## config.mk

```make
export PLATFORM = asap7
export DESIGN_NAME = stump_sequencer
export DESIGN_NICKNAME = d
export VERILOG_FILES = /design/src/rtl/stump_sequencer.sv
export SDC_FILE = /design/constraint.sdc
export NUM_CORES = 1
export LEC_CHECK = 0
export ABC_AREA = 1
export BUFFER_PORTS_ARGS = -buffer_cell BUFx2_ASAP7_75t_R
export CORE_MARGIN = 1.5
export CORE_UTILIZATION = 25
export CORNER = BC
export DETAILED_ROUTE_END_ITERATION = 8
export GPL_ROUTABILITY_DRIVEN = 0
export GPL_TIMING_DRIVEN = 0
export PLACE_DENSITY = 0.5
export SLEW_MARGIN = 15
export SYNTH_ARGS = -nofsm -noshare
export SYNTH_HDL_FRONTEND = slang
export SYNTH_SLANG_ARGS = --single-unit
```

## constraint.sdc

```tcl
# times in ps, capacitances in fF
create_clock -name clk -period 255 [get_ports clk]
set_input_delay 12.75 -clock clk [delete_from_list [all_inputs] [get_ports clk]]
set_output_delay 12.75 -clock clk [all_outputs]
set_load 1 [all_outputs]
```

## src/rtl/stump_sequencer.sv

```systemverilog
`default_nettype none
// ============================================================================
// Module   : stump_sequencer
// Purpose  : FETCH/EXECUTE/MEMORY sequencing, IR and CC registers, memory
//            wait-state insertion and branch/write-back qualification.
// Revision : 1.0 - initial release
// ============================================================================
module stump_sequencer #(
    parameter logic [15:0] RST_IR = 16'h0000,
    parameter logic [3:0]  RST_CC = 4'b0000
) (
    input  logic        clk,
    input  logic        rst,
    input  logic        mem_ack,
    input  logic [15:0] mem_rdata,
    input  logic        cc_en,
    input  logic [3:0]  flags_in,
    output logic [1:0]  state,
    output logic [15:0] ir,
    output logic [3:0]  cc,
    output logic        stall,
    output logic        branch_taken,
    output logic        wb_en,
    output logic        instr_done
);

    typedef enum logic [1:0] {
        S_FETCH   = 2'b00,
        S_EXECUTE = 2'b01,
        S_MEMORY  = 2'b10,
        S_ILLEGAL = 2'b11
    } state_t;

    localparam logic [2:0] OP_LDST = 3'b110;
    localparam logic [2:0] OP_BCC  = 3'b111;

    state_t      state_q, state_d;
    logic [15:0] ir_q, ir_d;
    logic [3:0]  cc_q, cc_d;

    logic [2:0] w_opcode;
    logic       w_illegal;
    logic       w_n, w_z, w_v, w_c;
    logic       w_cond_base;
    logic       w_cond_true;

    assign w_opcode  = ir_q[15:13];
    assign w_illegal = (state_q == S_ILLEGAL);
    assign {w_n, w_z, w_v, w_c} = cc_q;

    always_comb begin
        state_d = state_q;
        ir_d    = ir_q;
        cc_d    = cc_q;
        case (state_q)
            S_FETCH: begin
                if (mem_ack) begin
                    ir_d    = mem_rdata;
                    state_d = S_EXECUTE;
                end
            end
            S_EXECUTE: begin
                state_d = (w_opcode == OP_LDST) ? S_MEMORY : S_FETCH;
                if (cc_en && (w_opcode != OP_BCC)) begin
                    cc_d = flags_in;
                end
            end
            S_MEMORY: begin
                if (mem_ack) begin
                    state_d = S_FETCH;
                end
            end
            default: state_d = S_FETCH;
        endcase
    end

    always_ff @(posedge clk or posedge rst) begin
        if (rst) begin
            state_q <= S_FETCH;
            ir_q    <= RST_IR;
            cc_q    <= RST_CC;
        end else begin
            state_q <= state_d;
            ir_q    <= ir_d;
            cc_q    <= cc_d;
        end
    end

    // Conditions come in pairs: odd code is the base test, even code its inverse.
    always_comb begin
        w_cond_base = 1'b0;
        case (ir_q[11:9])
            3'd0: w_cond_base = 1'b0;
            3'd1: w_cond_base = w_c | w_z;
            3'd2: w_cond_base = w_c;
            3'd3: w_cond_base = w_z;
            3'd4: w_cond_base = w_v;
            3'd5: w_cond_base = w_n;
            3'd6: w_cond_base = w_v ^ w_n;
            3'd7: w_cond_base = (w_v ^ w_n) | w_z;
            default: w_cond_base = 1'b0;
        endcase
        w_cond_true = ir_q[8] ? w_cond_base : ~w_cond_base;
    end

    always_comb begin
        stall        = 1'b0;
        wb_en        = 1'b0;
        instr_done   = 1'b0;
        branch_taken = 1'b0;
        if (!w_illegal) begin
            branch_taken = w_cond_true;
            stall        = ((state_q == S_FETCH) || (state_q == S_MEMORY)) && !mem_ack;
            if (stall) begin
                wb_en = 1'b0;
            end else if ((state_q == S_EXECUTE) && (w_opcode == OP_BCC)) begin
                wb_en = w_cond_true;
            end else begin
                wb_en = 1'b1;
            end
            instr_done = ((state_q == S_EXECUTE) && (w_opcode != OP_LDST)) ||
                         ((state_q == S_MEMORY) && mem_ack);
        end
    end

    assign state = w_illegal ? 2'b00  : state_q;
    assign ir    = w_illegal ? 16'h0  : ir_q;
    assign cc    = w_illegal ? 4'b0   : cc_q;

endmodule
`default_nettype wire

```

# Word-level counts from Yosys, hierarchy flattened
# Cells that the tools add are included.
op_classes:
  n_eq_ne: 16
  n_mux: 15
  bitwise_logic: 4
  n_reduce_logical: 13
op_table:
  columns: ["cell", "count"]
  rows:
  - ["$eq 3x3->1 const B", 6]
  - ["$mux 16", 1]
  - ["$mux 2", 4]
  - ["$pmux 1 s8", 1]
  - ["$mux 1", 7]
  - ["$eq 3x2->1 const B", 2]
  - ["$ne 3x3->1 const B", 2]
  - ["$pmux 2 s3", 1]
  - ["$reduce_and 2->1", 3]
  - ["$logic_and 1x1->1", 5]
  - ["$eq 2x2->1 const B", 2]
  - ["$mux 4", 1]
  - ["$ne 2x2->1 const B", 2]
  - ["$eq 3x1->1 const B", 1]
  - ["$logic_not 3->1", 1]
  - ["$eq 2x1->1 const B", 1]
  - ["$logic_not 2->1", 1]
  - ["$logic_or 1x1->1", 2]
  - ["$or 1x1->1", 2]
  - ["$logic_not 1->1", 1]
  - ["$not 1->1", 1]
  - ["$xor 1x1->1", 1]
totals:
  ff_bits: 22
  input_bits: 24
  out_inout_bits: 26
  wordCells: 51

# Depth between registers and ports, before layout
# Gate-level depths: netlist (run 1).
depth:
  depth_word: 8
  depth_mapped: 8

# Worst setup path before layout (run 1)
# Ideal clock, no wire load.
synth_path:
  kind: "flip-flop to flip-flop"
  from: "register state_q[1]"
  to: "register cc_q[1]"
  setup_time_ps: 14.7
  arrival_ps: 138.5
  t_required_ps: 240.3
  path_slack_ps: 101.8
  path_stages_with_launch: 8
  path_buffers: 1
  period_less_slack_ps: 153.2
  path_cell_list: "DFFASRHQNx1 -> INVx4 -> NOR2x2 -> NAND2x1 -> AO21x1 -> BUFx6f -> NAND2x1 -> OA21x2"
synth_between:
  elab_chain_len: 2
synth_rtl:
  columns: ["item", "line", "text"]
  rows:
  - ["from (decl)", "37", "state_t state_q, state_d;"]
  - ["from (signal assigned)", "83", "state_q <= state_d;"]
  - ["$eq 2x1->1", "55", "case (state_q)"]
  - ["$reduce_and 2->1 (no line)", null, null]
  - ["to (signal assigned)", "81", "cc_q <= RST_CC;"]
  - ["to (signal assigned)", "85", "cc_q <= cc_d;"]
  - ["to (decl)", "39", "logic [3:0] cc_q, cc_d;"]
# Every way passes these cells.
# A chain may end at the register's enable or synchronous reset.

# Worst setup path after layout (run 1)
layout_path:
  from: "register cc_q[1]"
  to: "output branch_taken"
layout_between:
  elab_chain_len: 6
layout_rtl:
  columns: ["item", "line", "text"]
  rows:
  - ["$xor 1x1->1", "99, 100", null]
  - ["$or 1x1->1", "100", "3'd7: w_cond_base = (w_v ^ w_n) | w_z;"]
  - ["$pmux 1 s8 (*)", "92", "case (ir_q[11:9])"]
  - ["$not 1->1", "103", "w_cond_true = ir_q[8] ? w_cond_base : ~w_cond_base;"]
  - ["$mux 1 (*)", "103", null]
  - ["$mux 1 (*)", "111", "if (!w_illegal) begin"]
  - ["to (decl)", "22", "output logic branch_taken,"]
# Mark *: on every way between the ends. The rest lies on a longest branch, timed or not.

==> impl_metrics.toml, run 1 <==
[setup_path]
reg2reg_slack_ps = 94
worstSetupStartpointType = "flop"
worstPathRequired_ps = 242
cp.arrival_ps = 198
worst-r2r-cell-count = 7
endpoint_kind = "output port"
cp_max_fo = 5
cp_slowest_stage_delay_ps = 63
cp_slowest_cell = "DFFASRHQNx1"
crit_chain = "INVx1 > NAND2x1 > AOI21x1 > NOR2x1 > NAND3x1 > NAND2x1 > NOR2x1 > BUFx2"
crit_type = "flop to output port"

[synthesis]
synth_top_cell_area_share_pct = 42.9
synthTopCellsByArea = "DFFASRHQNx1 (43%), NOR2x1 (20%), AO21x1 (8.1%)"
syn-cell-area_um2 = 19.4
synth_area_leader_cell = "DFFASRHQNx1"
ys_ff_latch = 22
synthCells = 143
yosysWarnings = 1
synth_cell_type_count = 25
synth_area_per_cell_um2 = 0.136
ys_seq_area_share_pct = 42.9

[route]
dr_wl_m3_um = 223
dr.pass1.iters = 2
totalWireLength_um = 465
drcViolationCount = 0
first_iter_violations = 21
via_per_inst = 4.96
wl_per_cell_um = 1.45
antenna_left = 0
via_count = 1593
wl_m2_um = 177
m4_length_um = 33

[clocking]
cts_tree = "done"
cts_made_buffers = 3
cts_setup_buffers = 0
postCtsResizedCells = 0
hold_buffers = 40
htree_levels = 1
clkTransAtPathRegs_ps = 28
root_buffer = "BUFx2"
clockBufferDepth = 2
clock_sinks = 22
clk_latency_ps = 36

[hold_path]
hold_path_class = "input port to flop"
holdPathStages = 3

[timing]
min_period_over_period_pct = 82.6
finalSetupTns_ps = 0
tightest_slew_ps = 141
final.setup.worst_slack_ps = 44.3
slew_headroom_pct = 55.9
min_period_ps = 211
final.setup_skew_ps = 3.10
hold_viol_final = 0
rsz0062_at_grt = "no"
setup_viol = 0
finalMaxSlewViolations = 0
max_freq_ghz = 4.74

[die]
core-area_um2 = 76.0
fp.dieH_um = 11.8
fp-row-count = 32
io_pins = 50
die_x_um = 11.8
die_area_um2 = 140
start_util_pct = 25.6

[layout]
fin_nets = 282
drive_above_1_share_pct = 44.4
area_growth_pct = 49.2
diodes = 0
fin_cells = 321

[place]
hpwl_um = 353
dp.cells = 277
portBuffers = 49
post-place-ws_ps = 85.0

[power_and_ir_drop]
p_per_area_mw_per_mm2 = 16900
vdd.ir_drop.worst_v = 0.00282
leakage_nw = 13.8

[grt]
grt_pass1_vias = 1679
grt_first_pass_wirelength_um = 755
overflow = 0
grt_max_degree = 23
grt_usage_pct = 4.25

[outcome]
status = "finished, final reports clean"

[job]
cap_viol_max_count = 0
[critical path, delay by kind of cell (launching register included)]
kind | cells | cell delay [ps]
buffers and inverters | 2 | 33
and+or+nand+nor | 5 | 56
AOI/OAI and AO/OA | 1 | 10
DFF | 1 | 63
[power by group]
group / total [mW] / internal, mW / switching (mW)
clock network: 0.0617 / 0.0184 / 0.0433
logic: 0.249 / 0.131 / 0.118
registers: 0.179 / 0.148 / 0.0318
total: 0.490 / 0.298 / 0.193
[cell families after synthesis]
| logic type | synth area share [%] |
|---|---|
| flip-flops | 42.9 |
| AO/OA/AOI/OAI | 17.6 |
| other | 0.225 |
| buffers and inverters | 8.93 |
| AND/OR/NAND/NOR | 28.6 |
| XOR/XNOR | 1.73 |
[per-layer routing]
layer	global-route usage (%)	share of wire [%]	vias up
M3	8.95	48	77
M5	1.61	6.5	0
M7	0	0	-
M4	1.59	7.1	34
M2	8.57	38	832
M1	-	-	650
M6	0	0	0
[sequential cells by signal, summed over array words and instances (netlist names)]
signal	cells
state_q	2
ir_q	16
cc_q	4
[layout by cell type (no fill, tap or decap)]
cell type / instances
AND2x2: 1
AND3x1: 2
AO21x1: 18
AO22x1: 1
AO31x2: 1
AO32x1: 1
AOI21x1: 4
AOI22x1: 1
BUFx2: 95
BUFx3: 3
BUFx4f: 2
BUFx6f: 3
DFFASRHQNx1: 22
INVx1: 10
INVx2: 1
INVx3: 1
INVx4: 1
NAND2x1: 12
NAND3x1: 1
NOR2x1: 45
NOR2x2: 1
OA21x2: 4
OAI21x1: 3
TIEHIx1: 22
XNOR2x1: 1
XOR2x2: 1
[area by class of cell]
type                       instances  area, µm²
tap                               64       1.87
inverter                          12      0.583
fill                             426       47.0
tie                               22      0.962
multi-input combinational         97       9.32
clock inverter                     1     0.0729
clock buffer                       3      0.219
buffer                            11       1.15
sequential                        22       8.34
timing repair buffer              89       6.49
[worst paths after layout]
path / start / end
worst max-delay path: cc_q[1] / branch_taken
worst min-delay path: mem_ack / state_q[1]
worst max register to register: state_q[1] / cc_q[1]
worst min register to register: ir_q[0] / ir_q[0]
max in group asynchronous: rst / ir_q[8]
min in group asynchronous: rst / cc_q[2]
[cells in the mapped netlist]
library cell,count
NOR2x1,45
DFFASRHQNx1,22
AO21x1,18
NAND2x1,12
INVx1,10
AOI21x1,4
OA21x2,4
BUFx2,3
BUFx3,3
BUFx6f,3
OAI21x1,3
AND3x1,2
BUFx4f,2
AND2x2,1
AO22x1,1
AO31x2,1
AO32x1,1
AOI22x1,1
INVx2,1
INVx4,1
NAND3x1,1
NOR2x2,1
TIEHIx1,1
XNOR2x1,1
XOR2x2,1
[metrics by stage]
| step | total power, mW | util, % | cell area (µm²) | hold slack [ps] |
|---|---|---|---|---|
| global placement | 0.422 | 33.9 | 25.8 | 27.5 |
| finish | 0.490 | 38.1 | 29.0 | 1.47 |
| global route | 0.514 | 38.1 | 29.0 | 1.56 |
| detailed placement | 0.422 | 33.9 | 25.8 | 27.6 |
| CTS | 0.497 | 38.1 | 29.0 | 0.664 |
| floorplan | 0.357 | - | 20.4 | 15.7 |
Power figures use the tool's default switching activity.
==> run 2, diff against run 1 <==
PLACE_DENSITY = 0.51   (was 0.5)
clock period = 180 ps   (was 255 ps; I/O delays follow)
==> run 2 against run 1 <==
Against the previous run:
- the run now ends with setup timing unresolved
- cell area rose by 3.3%
- sequential cell count did not move
- clock power rose by 44%
- register-to-register slack got worse by 77 ps
- hold slack improved by 2.3 ps
- first-iteration DRC count did not move
- sequential share of layout area fell by 0.92 points
- final cell count rose by 3.1%
- routed wire length fell by 0.65%
- count of clock-buffer cells in the layout did not move
==> impl_metrics.toml, run 2 (synthesis gave the netlist of run 1 again) <==
[outcome]
status = "finished, violations left"
violations = "setup timing"

[layout]
drive_above_1_share_pct = 47.2
fin_cells = 331
regArea_um2 = 8.34
multi_input_area_um2 = 9.32
diodes = 0
biggestRegsByFlops = "ir_q (16), cc_q (4), state_q (2)"
regMostFlops = "ir_q"
final_area_um2 = 30.0
final_common_cell = "BUFx2"
area_growth_pct = 54.2
fin_util_pct = 39.4
mostFrequentLayoutCells = "BUFx2 (93), NOR2x1 (45), DFFASRHQNx1 (22), TIEHIx1 (22), AO21x1 (18)"
nFillCells = 435
largest_reg_flops = 16
fin_nets = 292

[route]
via_count = 1627
wl_per_cell_um = 1.40
via_per_inst = 4.92
totalWireLength_um = 462
dr_wl_m3_um = 217
antenna_left = 0
m4_length_um = 32
first_iter_violations = 21
drcViolationCount = 0
dr.pass1.iters = 3
wl_m2_um = 181

[hold_path]
hold_path_class = "input port to async pin"

[setup_path]
cp_max_fo = 5
worst-r2r-cell-count = 8
rr_startpoint = "state_q[1]"
crit_chain = "XOR2x2 > NAND2x1 > OAI21x1 > OAI21x1 > NAND2x1 > NOR2x1 > BUFx3"
path_buf_inv = 1
cp_slowest_cell = "DFFASRHQNx1"
worstSetupStartpointType = "flop"
critical_path_depth = 7
crit_type = "flop to output port"
crit_family = "flip-flops"
worstPathRequired_ps = 171
cp_slowest_stage_delay_ps = 62
r2r_end = "cc_q[0]"
critPathCapture = "branch_taken"
crit_start = "cc_q[1]"
cp.arrival_ps = 193
reg2reg_slack_ps = 18
endpoint_kind = "output port"

[power_and_ir_drop]
vdd.ir_drop.worst_v = 0.00476
p_per_area_mw_per_mm2 = 24200
leakage_nw = 14.8
p_total_uw = 724

[timing]
hold_viol_final = 0
slew_headroom_pct = 55.2
setup_viol = 2
tightest_slew_ps = 143
final.setup_skew_ps = 3.60
min_period_ps = 202
final.setup.worst_slack_ps = -22.4
min_period_over_period_pct = 112
max_freq_ghz = 4.94
finalMaxSlewViolations = 0
rsz0062_at_grt = "yes"

[grt]
grt_pass1_vias = 1690
grt_max_degree = 23
overflow = 0
grt_first_pass_wirelength_um = 747
grt_usage_pct = 4.22

[job]
cap_viol_max_count = 0

[clocking]
root_buffer = "BUFx2"
clkTransAtPathRegs_ps = 32
cts_made_buffers = 3
clk_latency_ps = 37
clockBufferDepth = 2
cts_tree = "done"
htree_levels = 1
clock_sinks = 22

[die]
start_util_pct = 25.6
core-area_um2 = 76.0
fp-row-count = 32
die_x_um = 11.8
io_pins = 50
fp.dieH_um = 11.8
die_area_um2 = 140

[place]
hpwl_um = 350
portBuffers = 49
placed_area_um2 = 25.8
dp.cells = 277
==> run 2: cell types whose count changed in the layout (fill, tap and decap cells not counted), sizes merged <==
cell / before / now
BUF: 103 / 113
==> run 2: stage by stage <==
stage	setup TNS [ps]	setup slack (ps)	hold WS (ps)
2_1_floorplan	0	26.8	11.9
3_3_place_gp	0	16.2	23.7
3_5_place_dp	0	15.6	23.9
4_1_cts	-50.3	-24.0	4.09
5_1_grt	-126	-30.3	2.47
6_report	-44.4	-22.4	3.76
==> run 2: layout make-up <==
cell class | instances | share of cell area, %
tie cells | 22 | 3.21
repair buffers | 99 | 24.6
inverters | 12 | 2.04
flip-flops and latches | 22 | 27.8
multi-input cells | 97 | 31.1
well taps | 64 | 6.23
clock inverters | 1 | 0.243
clock buffers | 3 | 0.730
plain buffers | 11 | 3.99
==> run 2: per-layer routing <==
| metal | share of wire, % | global-route usage, % | up-vias |
|---|---|---|---|
| M7 | 0 | 0 | - |
| M6 | 0 | 0 | 0 |
| M5 | 6.5 | 1.52 | 0 |
| M4 | 6.9 | 1.42 | 31 |
| M3 | 47 | 8.82 | 65 |
| M2 | 39 | 8.77 | 862 |
| M1 | - | - | 669 |
==> run 2: worst reg2reg max path, stage by stage (launching register included) <==
cell and delay (ps):
DFFASRHQNx1 49, BUFx3 20, INVx4 7, NOR2x2 11, NAND2x1 7, AO21x1 18, BUFx6f 16, NAND2x1 8
OA21x2 17
==> run 2: what timing repair did <==
item                                    in CTS  in global routing
endpoints found under the setup margin      22                 15
pin swaps                                    2                  3
hold buffers                                41                  0
resized for setup                            5                  1
endpoints found under the hold margin       21                  0
setup buffers                                4                  5
==> run 2: how the worst min path moves through the flow <==
stage,slack [ps],cells after the start,to
2_1_floorplan,12,1,ir_q[0]
3_3_place_gp,24,2,ir_q[0]
3_5_place_dp,24,2,ir_q[15]
4_1_cts,4,4,ir_q[1]
5_1_grt,2,4,ir_q[3]
6_report,4,2,ir_q[4]
==> run 2: report_power, final <==
part | leakage, nW | switching [mW] | internal [mW]
clock | 0.179 | 0.0626 | 0.0261
combinational | 12.1 | 0.174 | 0.209
sequential | 2.55 | 0.0432 | 0.209
==> run 3, diff against run 2 <==
PLACE_DENSITY = 0.5   (was 0.51)
SKIP_LAST_GASP = 1   (was not set)
clock period = 200 ps   (was 180 ps; I/O delays follow)
==> run 3 against run 2 <==
Against the previous run:
- the run now ends clean
- routed wire length grew 2.6%
- register-to-register slack gained 15 ps
- final cell count grew 0.91%
- sequential cell count is the same
- via count grew 1.2%
- first-iteration DRC count grew 4.8%
- clock power shrank 11%
- sequential share of layout area shrank 0.58 points
- total power shrank 5.9%
- critical path depth grew 2
- combinational power shrank 1%
- worst setup slack gained 24 ps
==> impl_metrics.toml, run 3 (synthesis gave the netlist of run 1 again) <==
[setup_path]
cp.arrival_ps = 189
cp_max_fo = 5
reg2reg_slack_ps = 33
path_buf_inv = 3
rr_startpoint = "state_q[1]"
worst-r2r-cell-count = 8
r2r_end = "cc_q[2]"
crit_start = "ir_q[11]"
crit_chain = "BUFx6f > NAND2x2 > AOI21x1 > INVx1 > NAND2x1 > NAND3x1 > NAND2x1 > AOI21x1 > BUFx3"
worstSetupStartpointType = "flop"
crit_family = "flip-flops"
cp_slowest_cell = "DFFASRHQNx1"
worstPathRequired_ps = 190
cp_slowest_stage_delay_ps = 47
critPathCapture = "wb_en"
critical_path_depth = 9
crit_type = "flop to output port"
endpoint_kind = "output port"

[layout]
mostFrequentLayoutCells = "BUFx2 (93), NOR2x1 (44), DFFASRHQNx1 (22), TIEHIx1 (22), AO21x1 (18)"
final_common_cell = "BUFx2"
fin_nets = 295
final_area_um2 = 30.6
fin_util_pct = 40.2
fin_cells = 334
drive_above_1_share_pct = 49.6
area_growth_pct = 57.5
largest_reg_flops = 16
regMostFlops = "ir_q"
biggestRegsByFlops = "ir_q (16), cc_q (4), state_q (2)"
diodes = 0

[grt]
overflow = 0
grt_pass1_vias = 1727
grt_first_pass_wirelength_um = 764
grt_usage_pct = 4.30
grt_max_degree = 23

[route]
via_count = 1646
antenna_left = 0
via_per_inst = 4.93
dr_wl_m3_um = 225
first_iter_violations = 22
dr.pass1.iters = 2
wl_per_cell_um = 1.42
totalWireLength_um = 474
wl_m2_um = 186
drcViolationCount = 0
m4_length_um = 31

[power_and_ir_drop]
p_total_uw = 682
leakage_nw = 15.4
vdd.ir_drop.worst_v = 0.00377
p_per_area_mw_per_mm2 = 22300

[die]
core-area_um2 = 76.0
die_area_um2 = 140
io_pins = 50
fp-row-count = 32
die_x_um = 11.8
start_util_pct = 25.6
fp.dieH_um = 11.8

[place]
hpwl_um = 353
placed_area_um2 = 25.8
dp.cells = 277
post-place-ws_ps = 32.7
portBuffers = 49

[outcome]
status = "finished, final reports clean"

[timing]
min_period_over_period_pct = 99.4
finalSetupTns_ps = 0
rsz0062_at_grt = "yes"
setup_viol = 0
final.setup_skew_ps = 3.15
hold_viol_final = 0
finalMaxSlewViolations = 0
tightest_slew_ps = 141
final.setup.worst_slack_ps = 1.30
max_freq_ghz = 5.03
slew_headroom_pct = 56.0
min_period_ps = 199
fin_hold_ws_ps = 4.38

[clocking]
htree_levels = 1
clk_latency_ps = 36
clock_sinks = 22
root_buffer = "BUFx2"
cts_tree = "done"
clkTransAtPathRegs_ps = 31
cts_made_buffers = 3
clockBufferDepth = 2

[hold_path]
hold_path_class = "input port to async pin"

[job]
cap_viol_max_count = 0
-- run 3: changes by cell type in the layout (fill, tap and decap cells not counted), moves of 2 or more --
cell,delta
BUFx6f,+2
INVx1,-2
NAND2x2,+2
NAND2x1,-2
-- run 3: worst min path at each step --
stage	startpoint	end	slack, ps	cells past startpoint
after floorplan	mem_rdata[0]	ir_q[0]	13	1
after global placement	mem_rdata[0]	ir_q[0]	25	2
after detailed placement	mem_rdata[13]	ir_q[13]	25	2
after CTS	mem_rdata[0]	ir_q[0]	5	4
after global routing	mem_rdata[0]	ir_q[0]	3	4
final	rst	cc_q[2]	4	2
-- run 3: power by group --
part	internal, mW	switching [mW]	total [mW]	leakage (nW)
Sequential	0.188	0.0368	0.225	2.55
Clock	0.0234	0.0551	0.0785	0.179
Combinational	0.208	0.171	0.378	12.6
Total	0.419	0.262	0.682	15.4
-- run 3: cell type report --
cell class	instances	area, µm²
tap	64	1.87
tie	22	0.962
clock inverter	1	0.0729
inverter	12	0.700
sequential	22	8.34
timing repair buffer	102	7.70
multi-input combinational	97	9.49
clock buffer	3	0.219
buffer	11	1.25
fill	428	45.4
-- run 3: repair_timing --
item / CTS / global route
resized for setup: 13 / 4
endpoints found under the setup margin: 2 / 6
hold buffers: 41 / 0
endpoints found under the hold margin: 21 / 0
pin swaps: 6 / 6
setup buffers: 8 / 4
-- run 3: routing by layer --
layer	vias up	share of wire, %	global-route usage (%)
M7	-	0	0
M1	676	-	-
M5	0	6.5	1.67
M2	855	39	8.70
M4	34	6.5	1.50
M3	81	47	9.08
M6	0	0	0
